--- src/rtl/fifo_param.sv ---
// rtl/fifo_param.sv - parameterised synchronous FIFO with flush, threshold flags and high-water mark
module fifo_param #(
    parameter int DATA_WIDTH = 32,
    parameter int ADDR_WIDTH = 3,
    parameter int AF_LEVEL   = 6,
    parameter int AE_LEVEL   = 2
) (
    input  logic                  clk,
    input  logic                  reset,
    input  logic                  flush,
    input  logic                  wr_en,
    input  logic                  rd_en,
    input  logic [DATA_WIDTH-1:0] d_in,
    output logic [DATA_WIDTH-1:0] d_out,
    output logic [ADDR_WIDTH:0]   data_count,
    output logic                  full,
    output logic                  empty,
    output logic                  almost_full,
    output logic                  almost_empty,
    output logic                  wr_ack,
    output logic                  wr_err,
    output logic                  rd_ack,
    output logic                  rd_err,
    output logic [ADDR_WIDTH:0]   high_water
);

    localparam int                DEPTH   = 1 << ADDR_WIDTH;
    localparam logic [ADDR_WIDTH:0] C_DEPTH = (ADDR_WIDTH + 1)'(DEPTH);
    localparam logic [ADDR_WIDTH:0] C_AF    = (ADDR_WIDTH + 1)'(AF_LEVEL);
    localparam logic [ADDR_WIDTH:0] C_AE    = (ADDR_WIDTH + 1)'(AE_LEVEL);

    logic [DATA_WIDTH-1:0] r_mem [DEPTH];
    logic [ADDR_WIDTH-1:0] r_wr_ptr;
    logic [ADDR_WIDTH-1:0] r_rd_ptr;
    logic [ADDR_WIDTH:0]   r_count;
    logic [ADDR_WIDTH:0]   r_high_water;
    logic [DATA_WIDTH-1:0] r_d_out;
    logic                  r_wr_ack;
    logic                  r_wr_err;
    logic                  r_rd_ack;
    logic                  r_rd_err;

    logic                  w_full;
    logic                  w_empty;
    logic                  w_rd_acc;
    logic                  w_wr_acc;
    logic [ADDR_WIDTH:0]   w_count_nxt;

    // Status flags decode only the registered occupancy, so no input reaches an output combinationally.
    assign w_full  = (r_count == C_DEPTH);
    assign w_empty = (r_count == '0);

    // A read frees a slot on the same edge, so a full FIFO can still take a paired write;
    // an empty FIFO never reads through the word being written.
    assign w_rd_acc = rd_en && !w_empty;
    assign w_wr_acc = wr_en && (!w_full || w_rd_acc);

    // Occupancy only moves when exactly one side is accepted.
    always_comb begin
        w_count_nxt = r_count;
        if (w_wr_acc && !w_rd_acc) begin
            w_count_nxt = r_count + (ADDR_WIDTH + 1)'(1);
        end else if (w_rd_acc && !w_wr_acc) begin
            w_count_nxt = r_count - (ADDR_WIDTH + 1)'(1);
        end
    end

    // Storage array; writes are suppressed on reset and flush edges.
    always_ff @(posedge clk) begin
        if (!reset && !flush && w_wr_acc) begin
            r_mem[r_wr_ptr] <= d_in;
        end
    end

    // Pointers, occupancy, read data, handshake pulses and high-water tracking.
    always_ff @(posedge clk) begin
        if (reset) begin
            r_wr_ptr     <= '0;
            r_rd_ptr     <= '0;
            r_count      <= '0;
            r_high_water <= '0;
            r_d_out      <= '0;
            r_wr_ack     <= 1'b0;
            r_wr_err     <= 1'b0;
            r_rd_ack     <= 1'b0;
            r_rd_err     <= 1'b0;
        end else if (flush) begin
            // Contents are discarded but the last read word and high-water mark survive.
            r_wr_ptr     <= '0;
            r_rd_ptr     <= '0;
            r_count      <= '0;
            r_wr_ack     <= 1'b0;
            r_wr_err     <= 1'b0;
            r_rd_ack     <= 1'b0;
            r_rd_err     <= 1'b0;
        end else begin
            r_wr_ack <= w_wr_acc;
            r_wr_err <= wr_en && !w_wr_acc;
            r_rd_ack <= w_rd_acc;
            r_rd_err <= rd_en && !w_rd_acc;
            if (w_rd_acc) begin
                r_d_out  <= r_mem[r_rd_ptr];
                r_rd_ptr <= r_rd_ptr + ADDR_WIDTH'(1);
            end
            if (w_wr_acc) begin
                r_wr_ptr <= r_wr_ptr + ADDR_WIDTH'(1);
            end
            r_count <= w_count_nxt;
            if (w_count_nxt > r_high_water) begin
                r_high_water <= w_count_nxt;
            end
        end
    end

    assign d_out        = r_d_out;
    assign data_count   = r_count;
    assign full         = w_full;
    assign empty        = w_empty;
    assign almost_full  = (r_count >= C_AF);
    assign almost_empty = (r_count <= C_AE);
    assign wr_ack       = r_wr_ack;
    assign wr_err       = r_wr_err;
    assign rd_ack       = r_rd_ack;
    assign rd_err       = r_rd_err;
    assign high_water   = r_high_water;

endmodule

--- config.mk ---
export PLATFORM = asap7
export DESIGN_NAME = fifo_param
export DESIGN_NICKNAME = d
export VERILOG_FILES = /design/src/rtl/fifo_param.sv
export SDC_FILE = /design/constraint.sdc
export NUM_CORES = 1
export LEC_CHECK = 0
export BUFFER_PORTS_ARGS = -buffer_cell BUFx2_ASAP7_75t_R
export CAP_MARGIN = 5
export CORE_ASPECT_RATIO = 0.8
export CORE_MARGIN = 3
export CORE_UTILIZATION = 61
export CORNER = BC
export CTS_CLUSTER_SIZE = 20
export DETAILED_ROUTE_END_ITERATION = 10
export PLACE_DENSITY = 0.82
export REMOVE_ABC_BUFFERS = 1
export SLEW_MARGIN = 20
export SYNTH_ARGS = -nofsm -noshare
export SYNTH_HDL_FRONTEND = slang
export SYNTH_SLANG_ARGS = --single-unit
--- constraint.sdc ---
# times in ps, capacitances in fF
create_clock -name clk -period 240 [get_ports clk]
set_input_delay 24 -clock clk [delete_from_list [all_inputs] [get_ports clk]]
set_output_delay 24 -clock clk [all_outputs]
set_load 5 [all_outputs]
--- asap7_excerpts/config.mk ---
# Excerpt of asap7/config.mk
# The design's config.mk overrides what is set with ?=.
export DONT_USE_CELLS          = *x1p*_ASAP7* *xp*_ASAP7*
export DONT_USE_CELLS          += SDF* ICG*
export IO_PLACER_H             ?= M4
export IO_PLACER_V             ?= M5
export PLACE_DENSITY ?= 0.60
export MIN_ROUTING_LAYER       ?= M2
export MIN_CLK_ROUTING_LAYER   ?= M4
export MAX_ROUTING_LAYER       ?= M7
--- asap7_excerpts/tech.lef ---
# Excerpt of asap7/lef/asap7_tech_1x_201209.lef
LAYER M1
  TYPE ROUTING ;
  DIRECTION VERTICAL ;
  PITCH 0.036 ;
  WIDTH 0.018 ;
END M1
LAYER M2
  TYPE ROUTING ;
  DIRECTION HORIZONTAL ;
  WIDTH 0.018 ;
  PITCH 0.045 0.036 ;
END M2
LAYER M3
  TYPE ROUTING ;
  DIRECTION VERTICAL ;
  PITCH 0.036 ;
  WIDTH 0.018 ;
END M3
LAYER M4
  TYPE ROUTING ;
  DIRECTION HORIZONTAL ;
  PITCH 0.048 ;
  WIDTH 0.024 ;
END M4
LAYER M5
  TYPE ROUTING ;
  DIRECTION VERTICAL ;
  PITCH 0.048 ;
  WIDTH 0.024 ;
END M5
LAYER M6
  TYPE ROUTING ;
  DIRECTION HORIZONTAL ;
  PITCH 0.064 ;
  WIDTH 0.032 ;
END M6
LAYER M7
  TYPE ROUTING ;
  DIRECTION VERTICAL ;
  PITCH 0.064 ;
  WIDTH 0.032 ;
  TYPE ROUTING ;
  DIRECTION VERTICAL ;
END M7
# Excerpt of asap7/lef/asap7sc7p5t_28_R_1x_220121a.lef
SITE asap7sc7p5t
  CLASS CORE ;
  SIZE 0.054 BY 0.270 ;
END asap7sc7p5t
--- asap7_excerpts/setRC.tcl ---
# Excerpt of asap7/setRC.tcl
# kohm/um and fF/um, for estimates until the routed wires are extracted.
set_layer_rc -layer M2 -resistance 4.62311E-02 -capacitance 1.84542E-01
set_layer_rc -layer M3 -resistance 3.63251E-02 -capacitance 1.53955E-01
set_layer_rc -layer M4 -resistance 2.03083E-02 -capacitance 1.89434E-01
set_layer_rc -layer M5 -resistance 1.93005E-02 -capacitance 1.71593E-01
set_layer_rc -layer M6 -resistance 1.18619E-02 -capacitance 1.76146E-01
set_layer_rc -layer M7 -resistance 1.25311E-02 -capacitance 1.47030E-01
set_wire_rc -signal -resistance 3.23151E-02 -capacitance 1.73323E-01
set_wire_rc -clock -resistance 5.13971E-02 -capacitance 1.44549E-01
--- asap7_excerpts/cells.lib ---
/* Excerpt of the cell library that the flow read, with its values unchanged. Cells: for some kinds
   of gate, the type with the most total area after synthesis of run 1. Some cells of the worst
   setup path after synthesis of run 1 are included. Delay tables are given for some arcs of that
   path, cut to the rows and columns near its slews and loads. Of an arc's conditions, only those
   that set its delay on the path are kept. The other tables are samples, cut to their first index
   points. All files have the units and conditions of the first. Everything else is left out. */
/* asap7/lib/NLDM/asap7sc7p5t_AO_RVT_FF_nldm_211120.lib.gz */
library (asap7sc7p5t_AO_RVT_FF_nldm_211120) {
  delay_model : table_lookup;
  capacitive_load_unit (1,ff);
  leakage_power_unit : "1pW";
  time_unit : "1ps";
  voltage_unit : "1V";
  nom_temperature : 0;
  nom_voltage : 0.77;
  operating_conditions (PVT_0P77V_0C) {
    process : 1;
    temperature : 0;
    voltage : 0.77;
  }
  lu_table_template (delay_template_7x7_x1) {
    variable_1 : input_net_transition;
    variable_2 : total_output_net_capacitance;
  }
  cell (AO21x1_ASAP7_75t_R) {
    area : 0.08748;
    pin (Y) {
      direction : output;
      function : "(A1 * A2) + (B)";
      timing () {
        related_pin : "B";
        timing_sense : positive_unate;
        timing_type : combinational;
        when : "(!A1 * A2)";
        cell_rise (delay_template_7x7_x1) {
          index_1 ("5, 10");
          index_2 ("0.72, 1.44");
          values ( \
            "10.343, 12.4777", \
            "11.8318, 13.9384" \
          );
        }
      }
    }
    pin (A1) {
      direction : input;
      capacitance : 0.620008;
    }
    pin (A2) {
      direction : input;
      capacitance : 0.634173;
    }
    pin (B) {
      direction : input;
      capacitance : 0.634463;
    }
  }
  cell (AO21x2_ASAP7_75t_R) {
    area : 0.10206;
    leakage_power () {
      value : 117.924;
    }
    pin (Y) {
      direction : output;
      function : "(A1 * A2) + (B)";
    }
    pin (A1) {
      direction : input;
      capacitance : 0.619635;
    }
    pin (A2) {
      direction : input;
      capacitance : 0.635558;
    }
    pin (B) {
      direction : input;
      capacitance : 0.635811;
    }
  }
}
/* asap7/lib/NLDM/asap7sc7p5t_OA_RVT_FF_nldm_211120.lib.gz */
library (asap7sc7p5t_OA_RVT_FF_nldm_211120) {
  lu_table_template (delay_template_7x7_x1) {
    variable_1 : input_net_transition;
    variable_2 : total_output_net_capacitance;
  }
  cell (OA211x2_ASAP7_75t_R) {
    area : 0.11664;
    leakage_power () {
      value : 109.87;
    }
    pin (Y) {
      direction : output;
      function : "(A1 * B * C) + (A2 * B * C)";
      timing () {
        related_pin : "A1";
        timing_sense : positive_unate;
        timing_type : combinational;
        cell_rise (delay_template_7x7_x1) {
          index_1 ("20, 40, 80");
          index_2 ("1.44, 2.88, 5.76");
          values ( \
            "23.5121, 26.3686, 31.1376", \
            "28.0014, 30.8976, 35.7234", \
            "33.9644, 36.8678, 41.6748" \
          );
        }
      }
    }
    pin (A1) {
      direction : input;
      capacitance : 0.541166;
    }
    pin (A2) {
      direction : input;
      capacitance : 0.570419;
    }
    pin (B) {
      direction : input;
      capacitance : 0.437017;
    }
    pin (C) {
      direction : input;
      capacitance : 0.447261;
    }
  }
}
/* asap7/lib/NLDM/asap7sc7p5t_SIMPLE_RVT_FF_nldm_211120.lib.gz */
library (asap7sc7p5t_SIMPLE_RVT_FF_nldm_250407) {
  lu_table_template (delay_template_7x7) {
    variable_1 : input_net_transition;
    variable_2 : total_output_net_capacitance;
  }
  cell (AND2x2_ASAP7_75t_R) {
    area : 0.08748;
    pin (Y) {
      direction : output;
      function : "(A * B)";
      timing () {
        related_pin : "B";
        timing_sense : positive_unate;
        timing_type : combinational;
        cell_rise (delay_template_7x7) {
          index_1 ("20, 40");
          index_2 ("2.88, 5.76");
          values ( \
            "21.1732, 25.5252", \
            "24.7497, 29.1523" \
          );
        }
      }
    }
    pin (A) {
      direction : input;
      capacitance : 0.565527;
    }
    pin (B) {
      direction : input;
      capacitance : 0.577011;
    }
  }
  cell (AND3x2_ASAP7_75t_R) {
    area : 0.10206;
    pin (Y) {
      direction : output;
      function : "(A * B * C)";
      timing () {
        related_pin : "C";
        timing_sense : positive_unate;
        timing_type : combinational;
        cell_rise (delay_template_7x7) {
          index_1 ("10, 20, 40");
          index_2 ("5.76, 11.52");
          values ( \
            "29.3456, 37.7633", \
            "30.6164, 39.0352", \
            "32.7705, 41.267" \
          );
        }
      }
    }
    pin (A) {
      direction : input;
      capacitance : 0.654126;
    }
    pin (B) {
      direction : input;
      capacitance : 0.612335;
    }
    pin (C) {
      direction : input;
      capacitance : 0.645518;
    }
  }
  cell (NAND2x1_ASAP7_75t_R) {
    area : 0.08748;
    cell_leakage_power : 73.0228;
    leakage_power () {
      value : 73.0228;
    }
    pin (Y) {
      direction : output;
      function : "(!A) + (!B)";
    }
    pin (A) {
      direction : input;
      capacitance : 1.07898;
    }
    pin (B) {
      direction : input;
      capacitance : 1.08055;
    }
  }
  cell (NOR2x1_ASAP7_75t_R) {
    area : 0.08748;
    cell_leakage_power : 45.8729;
    leakage_power () {
      value : 45.8729;
    }
    pin (Y) {
      direction : output;
      function : "(!A * !B)";
    }
    pin (A) {
      direction : input;
      capacitance : 1.08944;
    }
    pin (B) {
      direction : input;
      capacitance : 1.10419;
    }
  }
  cell (OR3x1_ASAP7_75t_R) {
    area : 0.08748;
    pin (Y) {
      direction : output;
      function : "(A) + (B) + (C)";
      timing () {
        related_pin : "B";
        timing_sense : positive_unate;
        timing_type : combinational;
        cell_rise (delay_template_7x7) {
          index_1 ("10, 20");
          index_2 ("0.72, 1.44");
          values ( \
            "11.9354, 14.0183", \
            "14.0867, 16.209" \
          );
        }
      }
    }
    pin (A) {
      direction : input;
      capacitance : 0.653695;
    }
    pin (B) {
      direction : input;
      capacitance : 0.613187;
    }
    pin (C) {
      direction : input;
      capacitance : 0.646268;
    }
  }
}
/* asap7/lib/NLDM/asap7sc7p5t_SEQ_RVT_FF_nldm_220123.lib */
library (asap7sc7p5t_SEQ_RVT_FF_nldm_220123) {
  lu_table_template (delay_template_7x7) {
    variable_1 : input_net_transition;
    variable_2 : total_output_net_capacitance;
  }
  power_lut_template (passive_power_template_7x1) {
    variable_1 : input_transition_time;
  }
  cell (DFFHQNx1_ASAP7_75t_R) {
    area : 0.2916;
    leakage_power () {
      value : 150.698;
    }
    pin (QN) {
      direction : output;
      function : "IQN";
      timing () {
        related_pin : "CLK";
        timing_sense : non_unate;
        timing_type : rising_edge;
        cell_rise (delay_template_7x7) {
          index_1 ("5, 10");
          index_2 ("2.88, 5.76");
          values ( \
            "42.5329, 51.6495", \
            "44.0722, 53.2093" \
          );
        }
      }
    }
    pin (CLK) {
      direction : input;
      capacitance : 0.52201;
      internal_power () {
        when : "(!D * !QN)";
        fall_power (passive_power_template_7x1) {
          index_1 ("5, 10, 20");
          values ( \
            "0.729938, 0.724046, 0.718802" \
          );
        }
      }
    }
    pin (D) {
      direction : input;
      capacitance : 0.62135;
    }
    ff (IQN,IQNN) {
      clocked_on : "CLK";
      next_state : "!D";
    }
  }
}
* The excerpt's cells in the synthesized netlist of run 1
** Cells by type
- DFFHQNx1 :: number 306, area 89.230 um^2
- NOR2x1 :: number 266, area 23.270 um^2
- AO21x2 :: number 169, area 17.248 um^2
- OA211x2 :: number 133, area 15.513 um^2
- NAND2x1 :: number 167, area 14.609 um^2
- AO21x1 :: number 128, area 11.197 um^2
- OR3x1 :: number 68, area 5.949 um^2
- AND2x2 :: number 8, area 0.700 um^2
- AND3x2 :: number 2, area 0.204 um^2
- other types (25) :: number 385, area 29.904 um^2
- all cells :: number 1632, area 207.823 um^2

* Slew, load and delay along the worst setup path after synthesis of run 1
Ideal clock, no wire load.
** Launch
- Kind :: register to register
- Clock arrival at the launching flip-flop :: 0.0 ps
** Arc by arc
- DFFHQNx1 :: pins CLK->QN, edge in and out rise->rise, input transition 0.0 ps, load capacitance 4.60 fF, arc delay 46.4 ps
- AND2x2 :: pins B->Y, edge in and out rise->rise, input transition 35.5 ps, load capacitance 3.48 fF, arc delay 24.9 ps
- AND3x2 :: pins C->Y, edge in and out rise->rise, input transition 15.0 ps, load capacitance 6.15 fF, arc delay 30.6 ps
- AO33x2 :: pins B3->Y, edge in and out rise->rise, input transition 24.7 ps, load capacitance 2.43 fF, arc delay 26.6 ps
- OR3x1 :: pins B->Y, edge in and out rise->rise, input transition 15.1 ps, load capacitance 0.63 fF, arc delay 12.8 ps
- AND4x1 :: pins D->Y, edge in and out rise->rise, input transition 6.8 ps, load capacitance 3.39 fF, arc delay 31.0 ps
- OA211x2 :: pins A1->Y, edge in and out rise->rise, input transition 25.8 ps, load capacitance 0.63 fF, arc delay 23.2 ps
- AO21x1 :: pins B->Y, edge in and out rise->rise, input transition 8.0 ps, load capacitance 0.62 fF, arc delay 10.9 ps
** At the end point
- Arrival time :: 206.3 ps
- Required time :: 224.8 ps
- Path slack :: 18.5 ps

==> key figures, run 1 <==
Layout
  • Diodes inserted: 0
  • Final Util: approximately two thirds
  • Share of cells above drive strength 1: between 30% and 40%
  • Area Growth Syn to Fin: 9.70%
  • Fin nets: 1,852

Die
  • Cell Rows: 60
  • Initial Util: 62.4%
  • Area of the core: between 300 and 400 sq um
  • Die W: 26.6 microns
  • Io pins: 85
  • Die area: roughly 600 sq um
  • Die Ht: 22.5 microns

Power and ir drop
  • PwrDens: just under 20,000 mW/mm^2
  • Pleak: between 0.15 and 0.2 uW
  • Peak VDD IR: 8200 uV
  • Tot Pwr: between 4000 and 5000 uW

Critical path
  • Crit start category: flop
  • Worst path top cell family by delay: simple AND/OR/NAND/NOR gates
  • Worst-path maximum fanout: 36
  • Crit path buffers/inverters: 1
  • CP endpoint kind: flop
  • CP max stage delay: slightly above 50 ps
  • Slowest-stage cell, CP: DFFHQNx2
  • Crit Path Class: reg2reg
  • CP Data Required Time: between 300 and 400 ps
  • Critical-path cell list: AND3x2 > AO21x2 > NOR3x2 > AND2x4 > AND3x2 > BUFx6f > NOR2x1 > AO21x2
  • Worst EP arrival: a little over 300 ps

STA
  • Worst slew margin: between 70% and 80%
  • Clock skew: 4.24 ps
  • Fmax: about 4200 MHz
  • Setup ws final: between 3 and 4 ps
  • Worst Tran Pin Value: 93.4 ps
  • Min Hold Slack: between 2 and 3 ps
  • Final Hold Fails: 0
  • Post-route minimum period: between 200 and 250 ps
  • Max Slew Vio Count: 0
  • RSZ-0062 raised after global routing: false
  • Fin Setup TNS: 0 ps
  • Setup-failing EPs final: 0
  • Fin crit share: between 90% and 100%

Synthesis
  • Avg Inst Size Synth: about 0.13 sq um
  • Post-synth top area share: 42.9%
  • Netlist Area Pre-Place: ~210 sq um
  • Ys async rst share: 0%
  • Most common library cells after synthesis: DFFHQNx1 (306), NOR2x1 (266), INVx1 (180)
  • Yosys top cell by area: DFFHQNx1
  • Register area share after synthesis: about 43%
  • Post-synthesis cell count: about 1,600
  • Main synth FF type: DFFHQNx1
  • Synth Register Bits: 306
  • Syn. warnings: 1
  • Most frequent cell after synthesis: DFFHQNx1
  • Largest cells by area after synthesis: DFFHQNx1 (43%), NOR2x1 (11%), AO21x2 (8.3%)
  • Post-synth cell types: 34

Clock network
  • Clock sink count: a little over 300
  • CTS clk-pin slew, worst paths: about 12 ps
  • Clock Latency Late Sink: a little over 70 ps
  • CTS max path bufs: 3
  • CTS tree: done
  • CTS Root Buffer Type: BUFx4
  • Clock buffers created by TritonCTS: 36
  • H-Tree Depth: 2
  • Setup bufs post-CTS: 0

Global route
  • GRT Util Overall: ~7.9%
  • First-pass GRT wire length: around 6400 microns
  • Vias in the first global route: between 10,000 and 15,000
  • Largest net degree at the start of global routing: 67
  • Grt total ovfl: 0

Flow run
  • MaxCap Viol Count: 0

Detailed routing
  • Iteration-0 DRC Markers: approximately 360
  • Post-Route WL: just over 4000 microns
  • Drt pass-1 iters: 4
  • Via density: 7.24
  • Drt drc: 0
  • Post-DRT Antenna Nets: 0
  • Total vias in the final route: approximately 14,000
  • Wire per inst: 2.07 microns

Place
  • Pre-CTS WS: 9.54 ps
  • Placed wire-length estimate: roughly 2500 microns
  • IO Port Bufs: 84
  • Gpl congestion: ~0.56

Status
  • Status: finished clean

Min path
  • Worst hold path class: in2reg
path summary, 6_finish.rpt:
path	end	slack, ps	depth (start not counted)	from
worst max-delay path	r_mem[5][27]	4	8	data_count[2]
worst max register to register	r_mem[5][27]	4	8	data_count[2]
worst min register to register	d_out[5]	45	2	d_out[5]
worst min-delay path	r_mem[7][10]	3	4	d_in[10]
cell usage in the layout (no fill, tap or decap), types with 3 or more instances in the layout:
cell        n
BUFx6f     21
AND4x1      4
NAND2x1   167
BUFx8      32
BUFx4       5
OR2x2       3
OA21x2      6
AND3x1     40
OR3x1      67
AND2x2      8
AND3x2     10
BUFx4f     10
AO21x2    169
OA211x2   133
INVx1     180
NOR2x1    266
DFFHQNx1  304
BUFx3      29
BUFx2     229
AO21x1    128
XNOR2x2     4
routing by layer:
layer	GRT usage (%)	part of all wire (%)	routed length, microns
M5	1.61	2.7	109
M4	2.11	11	437
M3	15.8	48	1930
M7	0	0	0
M2	19.0	39	1570
M6	0	0	0
worst min-delay path, stage by stage:
cell,delay (ps)
BUFx2,11
BUFx2,13
BUFx2,18
AO21x1,18
power by group:
group	internal, uW	total [uW]	switching (uW)
registers	2160	2280	118
clock network	839	1510	675
logic	369	600	231
sequential cells by signal, summed over array words and instances (netlist names):
register and flops:
d_out 32, data_count 4, high_water 4, r_mem 256
r_rd_ptr 3, r_wr_ptr 3, rd_ack 1, rd_err 1
wr_ack 1, wr_err 1
stage by stage:
| stage | area [sq um] | instances |
|---|---|---|
| after floorplan | 195 | 1510 |
| after global placement | 210 | 1764 |
| after detailed placement | 210 | 1764 |
| after CTS | 228 | 1956 |
| after global routing | 228 | 1957 |
| final | 228 | 1957 |
cells by family (layout without fill, tap and decap cells):
kind of cell,after synthesis,in the layout,synth area share [%]
AOI/OAI and AO/OA,445,445,22.1
xor gates and xnor gates,5,5,0.386
adders and majority gates,1,1,0.0631
buffers and inverters,304,509,10.2
DFF,306,306,42.9
and+or+nand+nor,571,571,24.2
final cells by class:
class                   count  area [sq um]
repair buffers            267          21.4
flip-flops and latches    306          89.3
fillers                  1688           105
well taps                 120          3.50
multi-input cells        1022          97.4
clock buffers              60          8.38
inverters                 182          7.99
timing repair:
item | 4_1_cts | 5_1_grt
endpoints found under the hold margin | 264 | 1
endpoints found under the setup margin | 0 | 4
gates resized for setup | 0 | 1
hold buffers | 132 | 1
(Power assumes the default switching activity.)
==> run 2: changes to the inputs <==
CORE_UTILIZATION = 51   (was 61)
PLACE_DENSITY = 0.7   (was 0.82)
==> key figures, run 2 (synthesized netlist as in run 1, its figures left out) <==
Status
  • Status: finished with violations
  • Failing checks: negative setup slack

STA
  • Fmax: 4030 MHz (-4.6%)
  • Clock skew: 5.87 ps (+1.63 ps)
  • Final Hold Fails: 0 (unchanged)
  • Worst Tran Pin Value: 173 ps (+79.3 ps)
  • Fin crit share: 103% (+4.8 points)
  • Max Slew Vio Count: 0 (unchanged)
  • Setup ws final: -7.87 ps (-11.4 ps)
  • RSZ-0062 raised after global routing: false
  • Setup-failing EPs final: 6 (+6)
  • Worst slew margin: 46.1% (-25 points)
  • Post-route minimum period: 248 ps (+11.4 ps)

Power and ir drop
  • Peak VDD IR: 7060 uV (-14%)
  • Psw: 1010 uW (-1.1%)
  • Comb pwr share: 13.8% (+0.2 points)
  • Register share of total power: 53.7% (+1.8 points)
  • Sw Share: 23.9% (+0.56 points)
  • PwrDens: 19,000 mW/mm^2 (-1.3%)
  • Clock power share: 32.5% (-1.9 points)
  • Tot Pwr: 4250 uW (-3.4%)
  • Pleak: 0.155 uW (-1.8%)
  • P_int: 3230 uW (-4.1%)

Detailed routing
  • Total vias in the final route: 13,500 (-4.6%)
  • Post-DRT Antenna Nets: 0 (unchanged)
  • Post-Route WL: 3910 microns (-3.3%)
  • Drt pass-1 iters: 4 (unchanged)
  • Wire per inst: 2.08 microns (+0.91%)
  • Iteration-0 DRC Markers: 338 (-5.8%)
  • Drt drc: 0 (unchanged)
  • Via density: 7.20 (-0.49%)

Min path
  • Worst hold path class: in2reg

Clock network
  • CTS tree: done
  • Clock Latency Late Sink: 66 ps (-5 ps)
  • Clock sink count: 306 (unchanged)
  • Post-CTS resize count: 0 (unchanged)
  • CTS clk-pin slew, worst paths: 14 ps (+2 ps)
  • Setup bufs post-CTS: 0 (unchanged)
  • Post-CTS Hold Buffers: 74 (-44%)
  • H-Tree Depth: 1 (-1)
  • CTS max path bufs: 3 (unchanged)
  • Clock buffers created by TritonCTS: 19 (-47%)
  • CTS Root Buffer Type: BUFx8

Layout
  • Largest register FFs: 256 (unchanged)
  • Diodes inserted: 0 (unchanged)
  • Area Growth Syn to Fin: 7.37%
  • Most flops, register: r_mem
  • Register area: 89.3 sq um (about the same)
  • Share of cells above drive strength 1: 33.3% (-3.4 points)
  • # fillers: 2,055 (+22%)
  • Fin nets: 1,777 (-4.0%)
  • Commonest cells after routing, fill and taps aside: DFFHQNx1 (305), NOR2x1 (266), INVx1 (180), AO21x2 (169), NAND2x1 (167)
  • Post-route cell area: 223 sq um (-2.1%)
  • Multi-input gate area: 97.4 sq um (unchanged)
  • Non-filler instance count after layout: 1,876 (-4.1%)
  • Commonest non-fill, non-tap cell in the layout: DFFHQNx1

Die
  • Area of the core: 395 sq um (+19%)
  • Cell Rows: 65 (+8.3%)
  • Initial Util: 52.6% (-9.8 points)
  • Die Ht: 24.1 microns (+6.9%)
  • Die area: 687 sq um (+15%)
  • Die W: 28.6 microns (+7.3%)
  • Io pins: 85 (unchanged)

Critical path
  • Slowest-stage cell, CP: DFFHQNx3
  • Critical-path cell list: BUFx24 > NAND2x1 > OA211x2 > OR3x1 > AO21x1 > AND3x1
  • CP Data Required Time: 295 ps (-10 ps)
  • CP endpoint kind: flop
  • Worst-path maximum fanout: 66 (+83%)
  • Worst EP arrival: 303 ps (about the same)
  • Crit Path Class: reg2reg
  • Crit start category: flop
  • CP max stage delay: 58 ps (+7 ps)

Place
  • Dpl cells: 1,775 (+0.62%)
  • DP Area: 211 sq um (+0.63%)
  • Placed wire-length estimate: 2570 microns (+2.1%)
  • IO Port Bufs: 84 (unchanged)
  • Gpl congestion: 0.545 (-2.1%)

Global route
  • Vias in the first global route: 12,200 (-4.9%)
  • GRT Util Overall: 6.65% (-1.3 points)
  • Grt total ovfl: 0 (unchanged)
  • Largest net degree at the start of global routing: 77 (+15%)
  • First-pass GRT wire length: 6200 microns (-3.5%)

Flow run
  • MaxCap Viol Count: 0 (unchanged)
[run 2: cell types whose count changed in the layout (fill, tap and decap cells not counted), sizes merged]
| cell | delta |
|---|---|
| BUF | -92 |
| CKINVDC | +1 |
[run 2: power groups by stage]
stage	clock network [uW]	registers, uW	logic [uW]
floorplan	0	2340	485
global placement	0	2340	555
detailed placement	0	2340	559
CTS	1390	2280	588
global route	1440	2290	618
finish	1380	2280	587
[run 2: final timing paths]
check | from | to | slack (ps) | cells after the start
hold / removal | d_in[19] | r_mem[3][19] | 3 | 4
setup / recovery | r_rd_ptr[0] | d_out[27] | -8 | 6
setup reg to reg | r_rd_ptr[0] | d_out[27] | -8 | 6
hold reg to reg | d_out[5] | d_out[5] | 46 | 2
[run 2: metal layers]
layer / up-vias / routed length (microns) / track usage [%]
M2: 7299 / 1700 / 16.5
M5: 0 / 108 / 1.13
M4: 84 / 320 / 1.52
M1: 5531 / - / -
M7: - / 0 / 0
M6: 0 / 0 / 0
M3: 599 / 1780 / 13.0
[run 2: critical path, delay by kind of cell, from the launching register on]
| kind | cells | cell delay, ps |
|---|---|---|
| AND/OR/NAND/NOR | 3 | 62 |
| flip-flops | 1 | 58 |
| buffers and inverters | 1 | 26 |
| AO/OA/AOI/OAI | 2 | 37 |
[run 2: cell type report]
type                       count  share of cell area (%)
inverter                     182                    3.58
multi-input combinational   1022                    43.7
sequential                   306                    40.0
clock inverter                 1                   0.170
timing repair buffer         209                    8.13
clock buffer                  26                    2.76
tap                          130                    1.70
[run 2: through the flow]
step	hold slack, ps	setup slack [ps]	setup TNS [ps]	utilization [%]
floorplan	20.4	-503	-45289	-
CTS	1.29	15.1	0	56.5
detailed placement	44.9	14.8	0	53.4
global placement	44.9	17.9	0	53.4
finish	3.06	-7.87	-21.4	56.5
global route	0.0203	0.140	0	56.5
==> run 3: changes to the inputs <==
ABC_AREA = 1   (was default)
CELL_PAD_IN_SITES_DETAIL_PLACEMENT = 1   (was default)
CELL_PAD_IN_SITES_GLOBAL_PLACEMENT = 1   (was default)
CORE_UTILIZATION = 49   (was 51)
PLACE_DENSITY = default   (was 0.7)
PLACE_DENSITY_LB_ADDON = 0.1   (was default)
==> key figures, run 3 <==
Status
  • Status: finished with violations
  • Failing checks: negative setup slack

Critical path
  • Slowest-stage cell, CP: DFFHQNx1
  • FF-to-FF path depth: 13 (+7)
  • R2r setup slk: -4 ps (+4 ps)
  • CP endpoint kind: flop
  • CP Data Required Time: 292 ps (-4 ps)
  • Crit Path Class: reg2reg
  • Worst-path maximum fanout: 8 (-88%)
  • Worst path top cell family by delay: compound AO/OA/AOI/OAI gates
  • Crit path from: data_count[3]
  • Critical path depth in cells: 13 (+7)
  • CP most frequent cell: OAI21x1
  • Worst r2r src: data_count[3]
  • CP max stage delay: 40 ps (-19 ps)
  • R2R Path End: high_water[1]
  • Critical-path cell list: BUFx6f > BUFx3 > NOR2x1 > NAND2x1 > OAI21x1 > NOR2x2 > BUFx3 > AOI21x1 > OAI21x1 > OAI21x1 > OAI21x1 > NAND3x1 > AOI21x1
  • Crit path capture: high_water[1]
  • Worst EP arrival: 296 ps (-7 ps)
  • Crit start category: flop
  • Crit path buffers/inverters: 3 (+2)

Power and ir drop
  • Psw: 1100 uW (+9.0%)
  • Sw Share: 25.6% (+1.7 points)
  • Pleak: 0.172 uW (+11%)
  • Comb pwr share: 16.8% (+3.0 points)
  • Register share of total power: 51.3% (-2.4 points)
  • PwrDens: 18,600 mW/mm^2 (-2.2%)
  • P_int: 3210 uW (-0.65%)
  • Peak VDD IR: 6120 uV (-13%)
  • Clock power share: 31.9% (-0.6 points)

Global route
  • Vias in the first global route: 13,200 (+7.7%)
  • First-pass GRT wire length: 7130 microns (+15%)
  • M4 Use GR: 1.53% (+0.020 points)
  • M3 GRT Util: 15.6% (+2.6 points)
  • GR peak layer: M2
  • Largest net degree at the start of global routing: 45 (-42%)
  • GRT Util Overall: 7.80% (+1.1 points)
  • Routing usage on M2: 19.3% (+2.8 points)
  • Grt total ovfl: 0 (unchanged)

Clock network
  • H-Tree Depth: 1 (unchanged)
  • Clock Latency Late Sink: 70 ps (+4 ps)
  • CTS max path bufs: 3 (unchanged)
  • CTS Root Buffer Type: BUFx8
  • CTS clk-pin slew, worst paths: 17 ps (+3 ps)
  • Clock buffers created by TritonCTS: 19 (unchanged)
  • Clock sink count: 306 (unchanged)
  • CTS tree: done

Detailed routing
  • Wire per inst: 2.68 microns (+29%)
  • Total vias in the final route: 14,500 (+7.0%)
  • Drt pass-1 iters: 4 (unchanged)
  • Post-DRT Antenna Nets: 0 (unchanged)
  • Iteration-0 DRC Markers: 224 (-34%)
  • Via density: 7.69 (+6.7%)
  • Post-Route WL: 5040 microns (+29%)
  • Drt drc: 0 (unchanged)

Die
  • Die area: 695 sq um (+1.1%)
  • Cell Rows: 66 (+1.5%)
  • Die Ht: 24.2 microns (+0.54%)
  • Area of the core: 404 sq um (+2.3%)
  • Io pins: 85 (unchanged)
  • Die W: 28.7 microns (+0.57%)
  • Initial Util: 50.1% (-2.5 points)

STA
  • Fin crit share: 102% (-1.5 points)
  • Clock skew: 8.51 ps (+2.64 ps)
  • RSZ-0062 raised after global routing: true
  • Fmax: 4090 MHz (+1.5%)
  • Setup-failing EPs final: 13 (+7)
  • Final Hold Fails: 0 (unchanged)
  • Post-route minimum period: 244 ps (-3.63 ps)
  • Worst slew margin: 50.8% (+4.8 points)
  • Setup ws final: -4.24 ps (+3.63 ps)
  • Min Hold Slack: 1.43 ps (-1.62 ps)
  • Fin Setup TNS: -31.6 ps (-10.2 ps)
  • Worst Tran Pin Value: 157 ps (-15.2 ps)
  • Max Slew Vio Count: 0 (unchanged)

Synthesis
  • Netlist Area Pre-Place: 203 sq um (-2.5%)
  • Ys async rst share: 0% (unchanged)
  • Avg Inst Size Synth: 0.132 sq um (+3.4%)
  • Post-synth cell types: 26 (-24%)
  • Main synth FF type: DFFHQNx1
  • Largest cells by area after synthesis: DFFHQNx1 (44%), OA21x2 (17%), NAND2x1 (12%)
  • Post-synth top area share: 44.0% (+1.1 points)
  • Most frequent cell after synthesis: OA21x2
  • Register area share after synthesis: 44.0% (+1.1 points)
  • Synth Register Bits: 306 (unchanged)
  • Most common library cells after synthesis: OA21x2 (336), DFFHQNx1 (306), NAND2x1 (283)
  • Post-synthesis cell count: 1,538 (-5.8%)
  • Syn. warnings: 1 (unchanged)
  • Yosys top cell by area: DFFHQNx1

Layout
  • Commonest non-fill, non-tap cell in the layout: OA21x2
  • Fin nets: 1,783 (+0.34%)
  • Area Growth Syn to Fin: 14.4%
  • Largest register FFs: 256 (unchanged)
  • Most flops, register: r_mem
  • Share of cells above drive strength 1: 40.3% (+7.0 points)
  • Diodes inserted: 0 (unchanged)
  • Commonest cells after routing, fill and taps aside: OA21x2 (336), DFFHQNx1 (304), NAND2x1 (267), AO21x1 (188), BUFx2 (179)

Min path
  • Hold path startpoint: d_in[8]
  • Worst hold path class: in2reg

Flow run
  • MaxCap Viol Count: 0 (unchanged)

Place
  • Placed wire-length estimate: 2910 microns (+13%)
  • Gpl congestion: 0.549 (+0.81%)
  • IO Port Bufs: 84 (unchanged)
run 3: worst min-delay path, stage by stage:
cell and delay, ps:
BUFx2 11, BUFx2 12, BUFx2 18, OA21x2 18
run 3: layout make-up:
type	instances	area [sq um]
Fill cell	2814	172
Clock inverter	2	0.554
Sequential cell	306	89.3
Multi-Input combinational cell	1012	100
Clock buffer	21	5.80
Tap cell	132	3.85
Inverter	114	5.15
Timing Repair Buffer	293	26.9
run 3: logic make-up (layout without fill, tap and decap cells):
kind of cell | Yosys count | in the layout | synth area share, %
compound gates | 622 | 622 | 31.1
flops | 306 | 306 | 44.0
xor+xnor | 4 | 4 | 0.317
buf+inv | 221 | 430 | 7.01
simple gates | 385 | 386 | 17.6
run 3: per-layer routing:
layer | up-vias | wire length [microns]
M7 | - | 0
M3 | 679 | 2340
M4 | 94 | 416
M5 | 0 | 112
M6 | 0 | 0
M1 | 5510 | -
M2 | 8171 | 2180
run 3: worst min path at each step:
stage / endpoint / slack [ps] / cells after the start
2_1_floorplan: d_out[0] / 19 / 1
3_3_place_gp: r_mem[5][16] / 44 / 2
3_5_place_dp: rd_err / 44 / 2
4_1_cts: r_mem[7][7] / 0.03 / 5
5_1_grt: r_mem[2][31] / 0.9 / 4
6_report: r_mem[2][8] / 1 / 4
run 3: timing repair:
action,CTS,global route
hold buffers,91,1
hold endpoints to repair,266,2
pin swaps,15,24
resized for setup,5,65
endpoints found under the setup margin,43,165
setup buffers,12,20
cloned,0,18
run 3: power groups by stage:
| stage | clock, uW | sequential, uW | combinational (uW) |
|---|---|---|---|
| finish | 1380 | 2210 | 724 |
| global route | 1440 | 2220 | 756 |
| CTS | 1380 | 2210 | 708 |
| detailed placement | 0 | 2270 | 662 |
| global placement | 0 | 2270 | 657 |
| floorplan | 0 | 2270 | 528 |
run 3: stage by stage:
stage	total power, uW	std cells	utilization (%)	cell area, sq um	setup WS (ps)
2_1_floorplan	2800	1431	-	194	-236
4_1_cts	4300	1842	55.8	226	-1.94
3_5_place_dp	2940	1716	52.3	211	-5.71
6_report	4320	1880	57.4	232	-4.24
3_3_place_gp	2930	1716	52.3	211	-1.62
5_1_grt	4410	1880	57.4	232	-13.1
